==> src/rtl/adder_8bit.sv <==
// ---------------------------------------------------------------------------
// adder_8bit
//   32-bit registered adder built from four cascaded 8-bit carry-ripple
//   slices (bits 7:0, 15:8, 23:16, 31:24). One clock of latency, accepts a
//   new operand set every cycle, no backpressure.
//
// Ports
//   clk          in   1   sole clock, rising edge
//   rst_n        in   1   synchronous active-low reset
//   a            in  32   first operand (unsigned)
//   b            in  32   second operand (unsigned)
//   retenue_prec in   1   carry-in into slice 0
//   in_valid     in   1   operands valid this cycle
//   result       out 32   registered sum bits [31:0]
//   retenue      out  1   registered carry-out of bit 31
//   overflow     out  1   registered two's-complement signed overflow
//   out_valid    out  1   one-cycle pulse when outputs hold a new sum
// ---------------------------------------------------------------------------
module adder_8bit (
    input  logic        clk,
    input  logic        rst_n,
    input  logic [31:0] a,
    input  logic [31:0] b,
    input  logic        retenue_prec,
    input  logic        in_valid,
    output logic [31:0] result,
    output logic        retenue,
    output logic        overflow,
    output logic        out_valid
);

    logic [4:0]  slice_carry;   // slice_carry[s] is the carry into slice s
    logic [31:0] sum_comb;
    logic        ovf_comb;
    logic        bit_carry;

    // Each slice ripples its carry bit by bit; its final carry becomes the
    // next slice's carry-in.
    always_comb begin
        slice_carry    = '0;
        sum_comb       = '0;
        bit_carry      = 1'b0;
        slice_carry[0] = retenue_prec;
        for (int unsigned s = 0; s < 4; s++) begin
            bit_carry = slice_carry[s];
            for (int unsigned i = 0; i < 8; i++) begin
                sum_comb[s*8 + i] = a[s*8 + i] ^ b[s*8 + i] ^ bit_carry;
                bit_carry         = (a[s*8 + i] & b[s*8 + i])
                                  | (a[s*8 + i] & bit_carry)
                                  | (b[s*8 + i] & bit_carry);
            end
            slice_carry[s+1] = bit_carry;
        end
    end

    // Signed overflow: like-signed operands producing an opposite-signed sum.
    assign ovf_comb = (a[31] == b[31]) && (sum_comb[31] != a[31]);

    always_ff @(posedge clk) begin
        if (!rst_n) begin
            result    <= '0;
            retenue   <= 1'b0;
            overflow  <= 1'b0;
            out_valid <= 1'b0;
        end else begin
            out_valid <= in_valid;
            if (in_valid) begin
                result   <= sum_comb;
                retenue  <= slice_carry[4];
                overflow <= ovf_comb;
            end
        end
    end

endmodule

==> config.mk <==
export PLATFORM = ihp-sg13g2
export DESIGN_NAME = adder_8bit
export DESIGN_NICKNAME = d
export VERILOG_FILES = /design/src/rtl/adder_8bit.sv
export SDC_FILE = /design/constraint.sdc
export NUM_CORES = 1
export LEC_CHECK = 0
export ABC_AREA = 1
export BUFFER_PORTS_ARGS = -buffer_cell sg13g2_buf_2
export CORE_AREA = 24 24 142 157
export CTS_BUF_LIST = sg13g2_buf_4
export DETAILED_ROUTE_END_ITERATION = 12
export DIE_AREA = 0 0 166 181
export PLACE_DENSITY = 0.64
export SKIP_LAST_GASP = 1
export SYNTH_ARGS = -nofsm -noshare
export SYNTH_HDL_FRONTEND = slang
export SYNTH_SLANG_ARGS = --single-unit
==> constraint.sdc <==
create_clock -name clk -period 3.7 [get_ports clk]
set_input_delay 0.37 -clock clk [delete_from_list [all_inputs] [get_ports clk]]
set_output_delay 0.37 -clock clk [all_outputs]
set_load 0.02 [all_outputs]
* Word-level counts from Yosys, hierarchy flattened
Cells that the tools add are included.
** Cells by class
- Eq/ne operators :: 2
- Bitwise gates (word level) :: 224
- Reductions and logical operators :: 1
** Operators with widths (count)
- bitwise AND 1 bit :: 96
- bitwise OR 1 bit :: 64
- XOR 1 bit :: 64
- equality test 1 bit :: 1
- logical AND 1 bit :: 1
- != test 1 bit :: 1
** Word-level totals
- Flip-flop bits (word level) :: 35
- Output and inout port bits :: 35

* Depth between registers and ports, before layout
Gate-level depths: netlist of the first run.
- Depth after elaboration :: 96
- Mapped depth :: 50
- Gate-level depth less buffers :: 50

* Worst setup path after synthesis of the first run
Ideal clock, no wire load.
- Path type :: input-to-reg
- Start point :: input port b[0]
- End point :: register overflow
- Setup time :: 0.123 ns
- Arrival time :: 3.840 ns
- Path slack :: -0.263 ns
- Cell stages on the path :: 49
- Cells stage by stage :: nand2b_2 -> nand3_1 -> nand2_2 -> nand3_1 -> nand2_2 -> nand3_1 -> nand2_2 -> nand3_1 -> nand2_2 -> nand3_1 -> nand2_2 -> nand3_1 -> nand2_2 -> nand3_1 -> nand2_2 -> nand3_1 -> nand2_2 -> nand3_1 -> [... 13 more ...] -> nand3_1 -> nand3_1 -> nand3_1 -> nand3_1 -> nand3_1 -> nand3_1 -> nand3_1 -> nand3_1 -> nand3_1 -> nand3_1 -> nand3_1 -> nand3_1 -> nand3_1 -> nand3_1 -> nand2_2 -> nand2_2 -> nand3_1 -> a21oi_1
** On the way
- Longest elaborated chain between the ends :: 96
- Elaborated cells between the ends (all ways) :: 127
** Ends and longest elaborated chain
- start: declaration :: line 23 : input logic [31:0] b,
- bitwise AND 1 bit :: line 48 : bit_carry = (a[s*8 + i] & b[s*8 + i])
- bitwise OR 1 bit :: line 49 : | (a[s*8 + i] & bit_carry)
- bitwise OR 1 bit (*) :: line 50 : | (b[s*8 + i] & bit_carry);
- bitwise AND 1 bit :: line 49
- bitwise OR 1 bit :: line 49
- bitwise OR 1 bit (*) :: line 50
- bitwise AND 1 bit :: line 49
- bitwise OR 1 bit :: line 49
- [... 80 more ...]
- bitwise OR 1 bit :: line 49
- bitwise OR 1 bit (*) :: line 50
- bitwise AND 1 bit :: line 49
- bitwise OR 1 bit :: line 49
- bitwise OR 1 bit (*) :: line 50
- XOR 1 bit (*) :: line 47 : sum_comb[s*8 + i] = a[s*8 + i] ^ b[s*8 + i] ^ bit_carry;
- != test 1 bit (*) :: line 57 : assign ovf_comb = (a[31] == b[31]) && (sum_comb[31] != a[31]);
- logical AND 1 bit (*) :: line 57
- end signal: assignment :: line 70 : overflow <= ovf_comb;
- end: declaration :: line 28 : output logic overflow,
Every way passes the cells marked *; elsewhere a longest branch is shown, timed or not.
A chain may end at the register's enable or synchronous reset.

* Worst setup path in the final report of the first run
- Start point :: input port b[0]
- End point :: register result[13]
** On the way
- Longest elaborated chain between the ends :: 40
- Elaborated cells between the ends (all ways) :: 53
** Ends and longest elaborated chain
- bitwise AND 1 bit :: line 48
- bitwise OR 1 bit :: line 49
- bitwise OR 1 bit (*) :: line 50
- bitwise AND 1 bit :: line 49
- bitwise OR 1 bit :: line 49
- bitwise OR 1 bit (*) :: line 50
- bitwise AND 1 bit :: line 49
- bitwise OR 1 bit :: line 49
- [... 24 more ...]
- bitwise OR 1 bit (*) :: line 50
- bitwise AND 1 bit :: line 49
- bitwise OR 1 bit :: line 49
- bitwise OR 1 bit (*) :: line 50
- bitwise AND 1 bit :: line 49
- bitwise OR 1 bit :: line 49
- bitwise OR 1 bit (*) :: line 50
- XOR 1 bit (*) :: line 47
- end signal: assignment :: line 68 : result <= sum_comb;
- end: declaration :: line 26 : output logic [31:0] result,
Marks and branches as above.

==> flow_metrics.tcl, run 1 <==
set metrics [dict create \
    violations "setup timing" \
    route.detailed.drc 0 \
    synthCells 339 \
    wl_mm 11.5 \
    n_tap_cell 0 \
    rsz0062_at_grt "yes" \
    grt_pass1_vias 2839 \
    netlist_area_um2 4490 \
    synthToLayoutAreaGrowth_pct 42.9 \
    setup_slack_ps -923 \
    synth_cell_types 17 \
    place_area_um2 5860 \
    path_clk_slew_ps 40 \
    viasPerCell 4.81 \
    critPathMaxFanout 2 \
    dp_hpwl_mm 9.19 \
    post-synth-top-area-cell "dfrbpq_1" \
    htree_levels 3 \
    yosys.area_share.simple 0.369 \
    r2r_start "result[2]" \
    ios 103 \
    critPathKind "primary input to flop" \
    synth.avg_cell_area_um2 13.2 \
    diodes 0 \
    yosys.area_share.xor_xnor 0.0970 \
    min_path_type "flop to flop" \
    whs_ps 306 \
    grt_antenna_before_repair 0 \
    synth_comb_area_leader "simple AND/OR/NAND/NOR gates" \
    grt_max_degree 9 \
    overflow 0 \
    worstSkewPairLatency_ps 220 \
    finalHoldViolations 0 \
    hold_buffers 0 \
    hp-start "result[5]" \
    rows 34 \
    die_h_um 181 \
    totalPowerFinal_w 0.00101 \
    wl_per_cell_um 20.4 \
    maxSlewViolCount 0 \
    synth_top_area_share 0.382 \
    utilization 0.424 \
    cts_root_buf "buf_4" \
    cp-end-kind "flop" \
    start_util 0.297 \
    cp-start-kind "primary input" \
    critPathLaunch "b[0]" \
    drtIter0Drc 92 \
    routed-via-count 2710 \
    ys_warn_count 1 \
    portBuffers 102 \
    leakagePower_nw 567 \
    clock-sinks 35 \
    tightest_slew_ps 218 \
    power.internal_w 0.000767 \
    muxShareOfSynthArea 0 \
    cts_buffer_depth 2 \
    slew_headroom 0.913 \
    peakVddDrop_uv 1220 \
    max_freq_mhz 216 \
    cp.arrival_ps 4720 \
    power_density_nw_per_um2 157 \
    ant_nets 0 \
    cts_made_buffers 9 \
    finalClockSkew_ps 0 \
    pwr-share-seq 0.565 \
    grt_pass1_wl_mm 17.6 \
    die_w_um 166 \
    p_sw_w 0.000239 \
    synth_compound_area_frac 0.0956 \
    dieArea_um2 30000 \
    post-route-period-util 1.25 \
    layout_min_cycle_time_ps 4620 \
    drive_gt1_frac 0.277 \
    ys_seq_area_frac 0.382 \
    synth.area.top_cells "dfrbpq_1, nand2_1, xnor2_1" \
    share_comb_of_total_power 0.251 \
    fin_area_um2 6410 \
    ys_seq_elements 35 \
    cts_tree "built" \
    switching_share 0.237 \
    slowest_stage "nand3_1" \
    drv_fanout 0 \
    cp_common_cell "buf_1" \
    track_usage 0.0514 \
    r2r_cells 2 \
    core_um2 15100 \
    slowest_delay_ps 120 \
    hold_depth 2 \
    drtPass1Iterations 5 \
    p_clk_frac 0.184 \
    fin_nets 628 \
    required_ps 3800 \
    status "finished with violations" \
    place.gp.congestion 0.523 \
    setup_viol 11 \
    maxCapViolCount 0 \
]
==> routing by layer <==
metal	part of all wire	global-route usage	vias up	wire, um
Metal1	-	-	1529	-
Metal2	0.55	0.128	1148	6250
Metal3	0.43	0.0795	33	4880
Metal4	0.029	0.00411	0	334
Metal5	0	0	-	0
==> synth_stat cells <==
cell,n
a21oi_1,8
a22oi_1,27
buf_1,9
buf_8,1
dfrbpq_1,35
inv_1,29
nand2_1,107
nand2_2,18
nand2b_2,15
nand3_1,34
nor2_1,10
o21ai_1,7
or2_1,2
or2_2,6
tiehi,1
xnor2_1,22
xor2_1,8
==> kinds of logic (layout without fill, tap and decap cells) <==
| logic type | Yosys count | count (layout) |
|---|---|---|
| and+or+nand+nor | 192 | 192 |
| AOI/OAI and AO/OA | 42 | 42 |
| buffers and inverters | 39 | 229 |
| DFF | 35 | 35 |
| xor gates and xnor gates | 30 | 30 |
| other | 1 | 35 |
==> worst max-delay path: cells and delay by family <==
kind	cells	cell delay (ps)
xor gates and xnor gates	1	90
buffers and inverters	29	2010
and+or+nand+nor	28	2200
AOI/OAI and AO/OA	1	60
==> registers in the layout, indices dropped and copies added (netlist names) <==
name       count
result        32
overflow       1
retenue        1
out_valid      1
==> per-stage QoR <==
| stage | setup slack [ps] | setup TNS, ps | std cells |
|---|---|---|---|
| 2_1_floorplan | -263 | -1110 | 373 |
| 3_3_place_gp | -667 | -4540 | 505 |
| 3_5_place_dp | -831 | -6230 | 505 |
| 4_1_cts | -519 | -3450 | 557 |
| 5_1_grt | -1340 | -11330 | 563 |
| 6_report | -923 | -4800 | 563 |
==> final timing paths <==
path / end / slack (ps)
min: result[5] / 310
max reg2reg: result[2] / 3240
min reg2reg: result[5] / 310
max: result[13] / -920
==> power groups by stage <==
stage               clock [W]  sequential, W  combinational (W)
finish               0.000185       0.000569           0.000253
global route         0.000211       0.000572           0.000282
CTS                  0.000196       0.000569           0.000246
detailed placement          0       0.000575           0.000233
global placement            0       0.000574           0.000230
floorplan                   0       0.000596           0.000120
==> final cells by class <==
| class | count | area [um^2] |
|---|---|---|
| clock inverters | 5 | 27.2 |
| repair buffers | 186 | 1590 |
| flip-flops and latches | 35 | 1710 |
| clock buffers | 9 | 131 |
| inverters | 29 | 158 |
| fillers | 1002 | 8700 |
| tie cells | 35 | 254 |
| multi-input cells | 264 | 2540 |
==> placed cells by master, fill, tap and decap left out <==
| cell | instances |
|---|---|
| nand2_1 | 102 |
| inv_1 | 34 |
| xnor2_1 | 22 |
| nand2_2 | 23 |
| dfrbpq_1 | 35 |
| a21oi_2 | 1 |
| buf_8 | 1 |
| xor2_1 | 8 |
| tiehi | 35 |
| or2_2 | 6 |
| nand3_1 | 34 |
| a22oi_1 | 27 |
| buf_2 | 100 |
| buf_4 | 9 |
| or2_1 | 2 |
| o21ai_1 | 7 |
| a21oi_1 | 7 |
| nand2b_2 | 15 |
| nor2_1 | 10 |
| buf_1 | 84 |
| buf_16 | 1 |
==> timing repair <==
item	CTS	global route
pin swaps	1	10
setup endpoints to repair	9	15
gates resized for setup	0	9
setup buffers	38	6
(Power assumes the default switching activity.)
==> run 2: changes to the inputs <==
CORE_AREA = 24 24 167 134   (was 24 24 142 157)
DIE_AREA = 0 0 191 158   (was 0 0 166 181)
==> flow_metrics.tcl, run 2 (synthesis results as in run 1) <==
set metrics [dict create \
    max_freq_mhz 215 \
    min_path_type "flop to flop" \
    post-route-period-util 1.26 \
    slowest_stage "nand3_1" \
    ant_nets 0 \
    htree_levels 3 \
    peakVddDrop_uv 3000 \
    routed-via-count 2962 \
    place_area_um2 5830 \
    drive_gt1_frac 0.255 \
    slowest_delay_ps 120 \
    status "finished with violations" \
    rows 28 \
    track_usage 0.0484 \
    place.gp.congestion 0.530 \
    cts_root_buf "buf_4" \
    setup_viol 14 \
    rsz0062_at_grt "yes" \
    finalHoldViolations 0 \
    wl_per_cell_um 20.5 \
    cp.arrival_ps 4750 \
    cts_made_buffers 9 \
    setup_tns_ps -7390 \
    wirelength_metal2_mm 6.38 \
    largest_register_ff_count 32 \
    drtIter0Drc 95 \
    required_ps 3790 \
    pre_cts_slack_ps -866 \
    start_util 0.297 \
    fin_nets 666 \
    maxSlewViolCount 0 \
    dieArea_um2 30200 \
    clock-sinks 35 \
    critPathKind "primary input to flop" \
    synthToLayoutAreaGrowth_pct 48.7 \
    final_cell_mix "buf_1, nand2_1, buf_2, dfrbpq_1, tiehi" \
    portBuffers 102 \
    route.metal4.wl_um 426 \
    core_um2 15100 \
    overflow 0 \
    grt_max_degree 9 \
    fin_area_um2 6680 \
    grt_antenna_before_repair 0 \
    layout_commonest_cell "buf_1" \
    dp_hpwl_mm 9.29 \
    power_density_nw_per_um2 154 \
    viasPerCell 4.93 \
    top_register "result" \
    tightest_slew_ps 191 \
    totalPowerFinal_w 0.00103 \
    path_clk_slew_ps 50 \
    fillers 987 \
    setup_slack_ps -956 \
    wl_mm 12.3 \
    worstSkewPairLatency_ps 220 \
    slew_headroom 0.924 \
    drtPass1Iterations 4 \
    diodes 0 \
    cts_buffer_depth 2 \
    violations "setup timing" \
    leakagePower_nw 553 \
    ios 103 \
    dr_wl_metal3_mm 5.53 \
    layout_min_cycle_time_ps 4660 \
    critPathMaxFanout 2 \
    finalClockSkew_ps 0 \
    drv_fanout 0 \
    die_h_um 158 \
    cp-end-kind "flop" \
    hold_buffers 0 \
    n_tap_cell 0 \
    route.detailed.drc 0 \
    cp_common_cell "buf_1" \
    cp-start-kind "primary input" \
    grt_pass1_wl_mm 16.3 \
    die_w_um 191 \
    cts_tree "built" \
    maxCapViolCount 0 \
    grt_pass1_vias 2663 \
]
-- run 2: changes by cell type in the layout (fill, tap and decap cells not counted), sizes merged --
cell / change
buf: +38
-- run 2: final cells by class --
cell class | instances | area (um^2) | share of cell area
clock buffers | 9 | 131 | 0.0196
clock inverters | 5 | 27.2 | 0.00408
inverters | 29 | 160 | 0.0239
multi-input cells | 264 | 2530 | 0.379
flip-flops and latches | 35 | 1710 | 0.257
tie cells | 35 | 254 | 0.0381
repair buffers | 224 | 1860 | 0.279
-- run 2: metrics by stage --
step,cells,utilization,hold WS [ps]
after detailed placement,501,0.387,296
after global routing,601,0.442,311
after global placement,501,0.387,290
final,601,0.442,304
after floorplan,373,-,338
after CTS,518,0.399,309
-- run 2: worst max-delay path, delay by kind of cell --
family                 cells  cell delay [ps]
AND/OR/NAND/NOR           33             2610
buffers and inverters     23             1570
AO/OA/AOI/OAI              1               70
XOR/XNOR                   1              100
-- run 2: worst paths after layout --
path | startpoint | endpoint | slack (ps) | cells after the start
max | b[0] | result[17] | -960 | 58
min | retenue | retenue | 300 | 2
max reg2reg | result[3] | result[3] | 3230 | 2
min reg2reg | retenue | retenue | 300 | 2
-- run 2: timing repair --
action	4_1_cts	5_1_grt
endpoints found under the setup margin	10	14
endpoints found under the hold margin	0	0
setup buffers	3	83
resized for setup	0	6
pin swaps	0	10
-- run 2: report_power, final --
part	internal, W	switching, W
registers	0.000557	0.0000113
clock network	0.0000933	0.0000982
logic	0.000127	0.000141
-- run 2: metal layers --
metal	vias to the layer above	track usage	share of wire
Metal3	57	0.0829	0.45
Metal5	-	0	0
Metal4	0	0	0.035
Metal2	1300	0.114	0.52
Metal1	1605	-	-
==> run 3: changes to the inputs <==
MAX_ROUTING_LAYER = Metal4   (was unset)
==> flow_metrics.tcl, run 3 (synthesis results as in run 1) <==
set metrics [dict create \
    status "finished with violations" \
    violations "setup timing" \
    p_clk_frac 0.186 \
    ant_nets 0 \
    route.metal4.wl_um 403 \
    pwr-share-seq 0.553 \
    drtPass1Iterations 4 \
    r2r_cells 2 \
    place.gp.congestion 0.658 \
    p_sw_w 0.000250 \
    grt_antenna_before_repair 0 \
    grt_pass1_vias 2671 \
    viasPerCell 4.88 \
    n_tap_cell 0 \
    die_h_um 158 \
    hold_buffers 0 \
    r2r_slack_ps 3230 \
    fin_cells 601 \
    slew_headroom 0.922 \
    required_ps 3790 \
    rows 28 \
    cp-start-kind "primary input" \
    rsz0062_at_grt "yes" \
    ios 103 \
    switching_share 0.243 \
    grt_max_degree 9 \
    htree_levels 3 \
    min_to "result[9]" \
    power_density_nw_per_um2 154 \
    drv_fanout 0 \
    cp-end-kind "flop" \
    rr_endpoint "result[3]" \
    route.detailed.drc 0 \
    path_clk_slew_ps 40 \
    setup_slack_ps -956 \
    peakVddDrop_uv 3000 \
    portBuffers 102 \
    track_usage 0.0675 \
    tightest_slew_ps 195 \
    leakagePower_nw 553 \
    dieArea_um2 30200 \
    dp_cells 501 \
    wirelength_metal2_mm 6.42 \
    drtIter0Drc 97 \
    max_freq_mhz 215 \
    power.internal_w 0.000778 \
    share_comb_of_total_power 0.261 \
    clock-sinks 35 \
    min_path_type "flop to flop" \
    start_util 0.297 \
    hold_depth 2 \
    layout_min_cycle_time_ps 4660 \
    routed.top_layer "Metal4" \
    cts_made_buffers 9 \
    largest_register_ff_count 32 \
    critPathMaxFanout 2 \
    cts_tree "built" \
    dr_wl_metal3_mm 5.49 \
    dp_hpwl_mm 9.29 \
    whs_ps 305 \
    die_w_um 191 \
    hp-start "result[9]" \
    maxSlewViolCount 0 \
    r2r_start "result[3]" \
    finalClockSkew_ps 0 \
    final_cell_mix "buf_1, nand2_1, buf_2, dfrbpq_1, tiehi" \
    worstSkewPairLatency_ps 220 \
    top_register "result" \
    slowest_stage "nand3_1" \
    cts_buffer_depth 2 \
    finalHoldViolations 0 \
    maxCapViolCount 0 \
    layout_commonest_cell "buf_1" \
    grt_pass1_wl_mm 16.4 \
    wl_mm 12.3 \
    cp_common_cell "buf_1" \
    multi_input_area_um2 2530 \
    drive_gt1_frac 0.255 \
    cts_root_buf "buf_4" \
    post-route-period-util 1.26 \
    setup_viol 14 \
    routed-via-count 2935 \
    slowest_delay_ps 130 \
    critPathKind "primary input to flop" \
    seq_area_um2 1710 \
    synthToLayoutAreaGrowth_pct 48.7 \
    fillers 987 \
    cp.arrival_ps 4750 \
    overflow 0 \
    wl_per_cell_um 20.5 \
    diodes 0 \
    core_um2 15100 \
    fin_nets 666 \
]
## run 3: cell counts in the layout (fill, tap and decap cells not counted)
No cell type changed its count.
## run 3: power groups by stage
| stage | Combinational, W | Sequential (W) | Clock [W] |
|---|---|---|---|
| floorplan | 0.000120 | 0.000596 | 0 |
| global placement | 0.000227 | 0.000574 | 0 |
| detailed placement | 0.000230 | 0.000575 | 0 |
| CTS | 0.000232 | 0.000569 | 0.000199 |
| global route | 0.000299 | 0.000571 | 0.000220 |
| finish | 0.000269 | 0.000569 | 0.000191 |
## run 3: per-layer routing
metal	up-vias	track usage
Metal5	-	-
Metal4	0	0
Metal3	57	0.0829
Metal2	1270	0.114
Metal1	1608	-
## run 3: worst max-delay path by stage
stage                     startpoint         end  slack, ps  depth (start not counted)
after floorplan                 b[0]    overflow       -260                         49
after CTS                       b[0]    overflow       -620                         50
after detailed placement        b[0]    overflow       -870                         50
after global placement          b[0]    overflow       -730                         50
final                           b[0]  result[17]       -960                         58
after global routing            b[0]  result[17]      -1360                         58
## run 3: cell type report
| type | count | share of cell area |
|---|---|---|
| Tie cell | 35 | 0.0381 |
| Timing Repair Buffer | 224 | 0.279 |
| Inverter | 29 | 0.0239 |
| Sequential cell | 35 | 0.257 |
| Clock buffer | 9 | 0.0196 |
| Multi-Input combinational cell | 264 | 0.379 |
| Clock inverter | 5 | 0.00408 |
## run 3: worst max-delay path, delay by kind of cell
kind                      cells  cell delay, ps
AOI/OAI and AO/OA             1              70
xor gates and xnor gates      1             110
buffers and inverters        23            1530
and+or+nand+nor              33            2610
## run 3: what timing repair did
action | CTS | global route
setup buffers | 3 | 83
setup endpoints to repair | 10 | 14
pin swaps | 0 | 10
gates resized for setup | 0 | 6
## run 3: through the flow
| step | util | setup WS (ps) | TNS, ps | area [um^2] | power [W] |
|---|---|---|---|---|---|
| 4_1_cts | 0.399 | -618 | -3700 | 6010 | 0.00100 |
| 3_5_place_dp | 0.387 | -866 | -6490 | 5830 | 0.000805 |
| 2_1_floorplan | - | -263 | -1110 | 4740 | 0.000715 |
| 5_1_grt | 0.442 | -1360 | -13860 | 6680 | 0.00109 |
| 3_3_place_gp | 0.387 | -734 | -4970 | 5830 | 0.000801 |
| 6_report | 0.442 | -956 | -7320 | 6680 | 0.00103 |
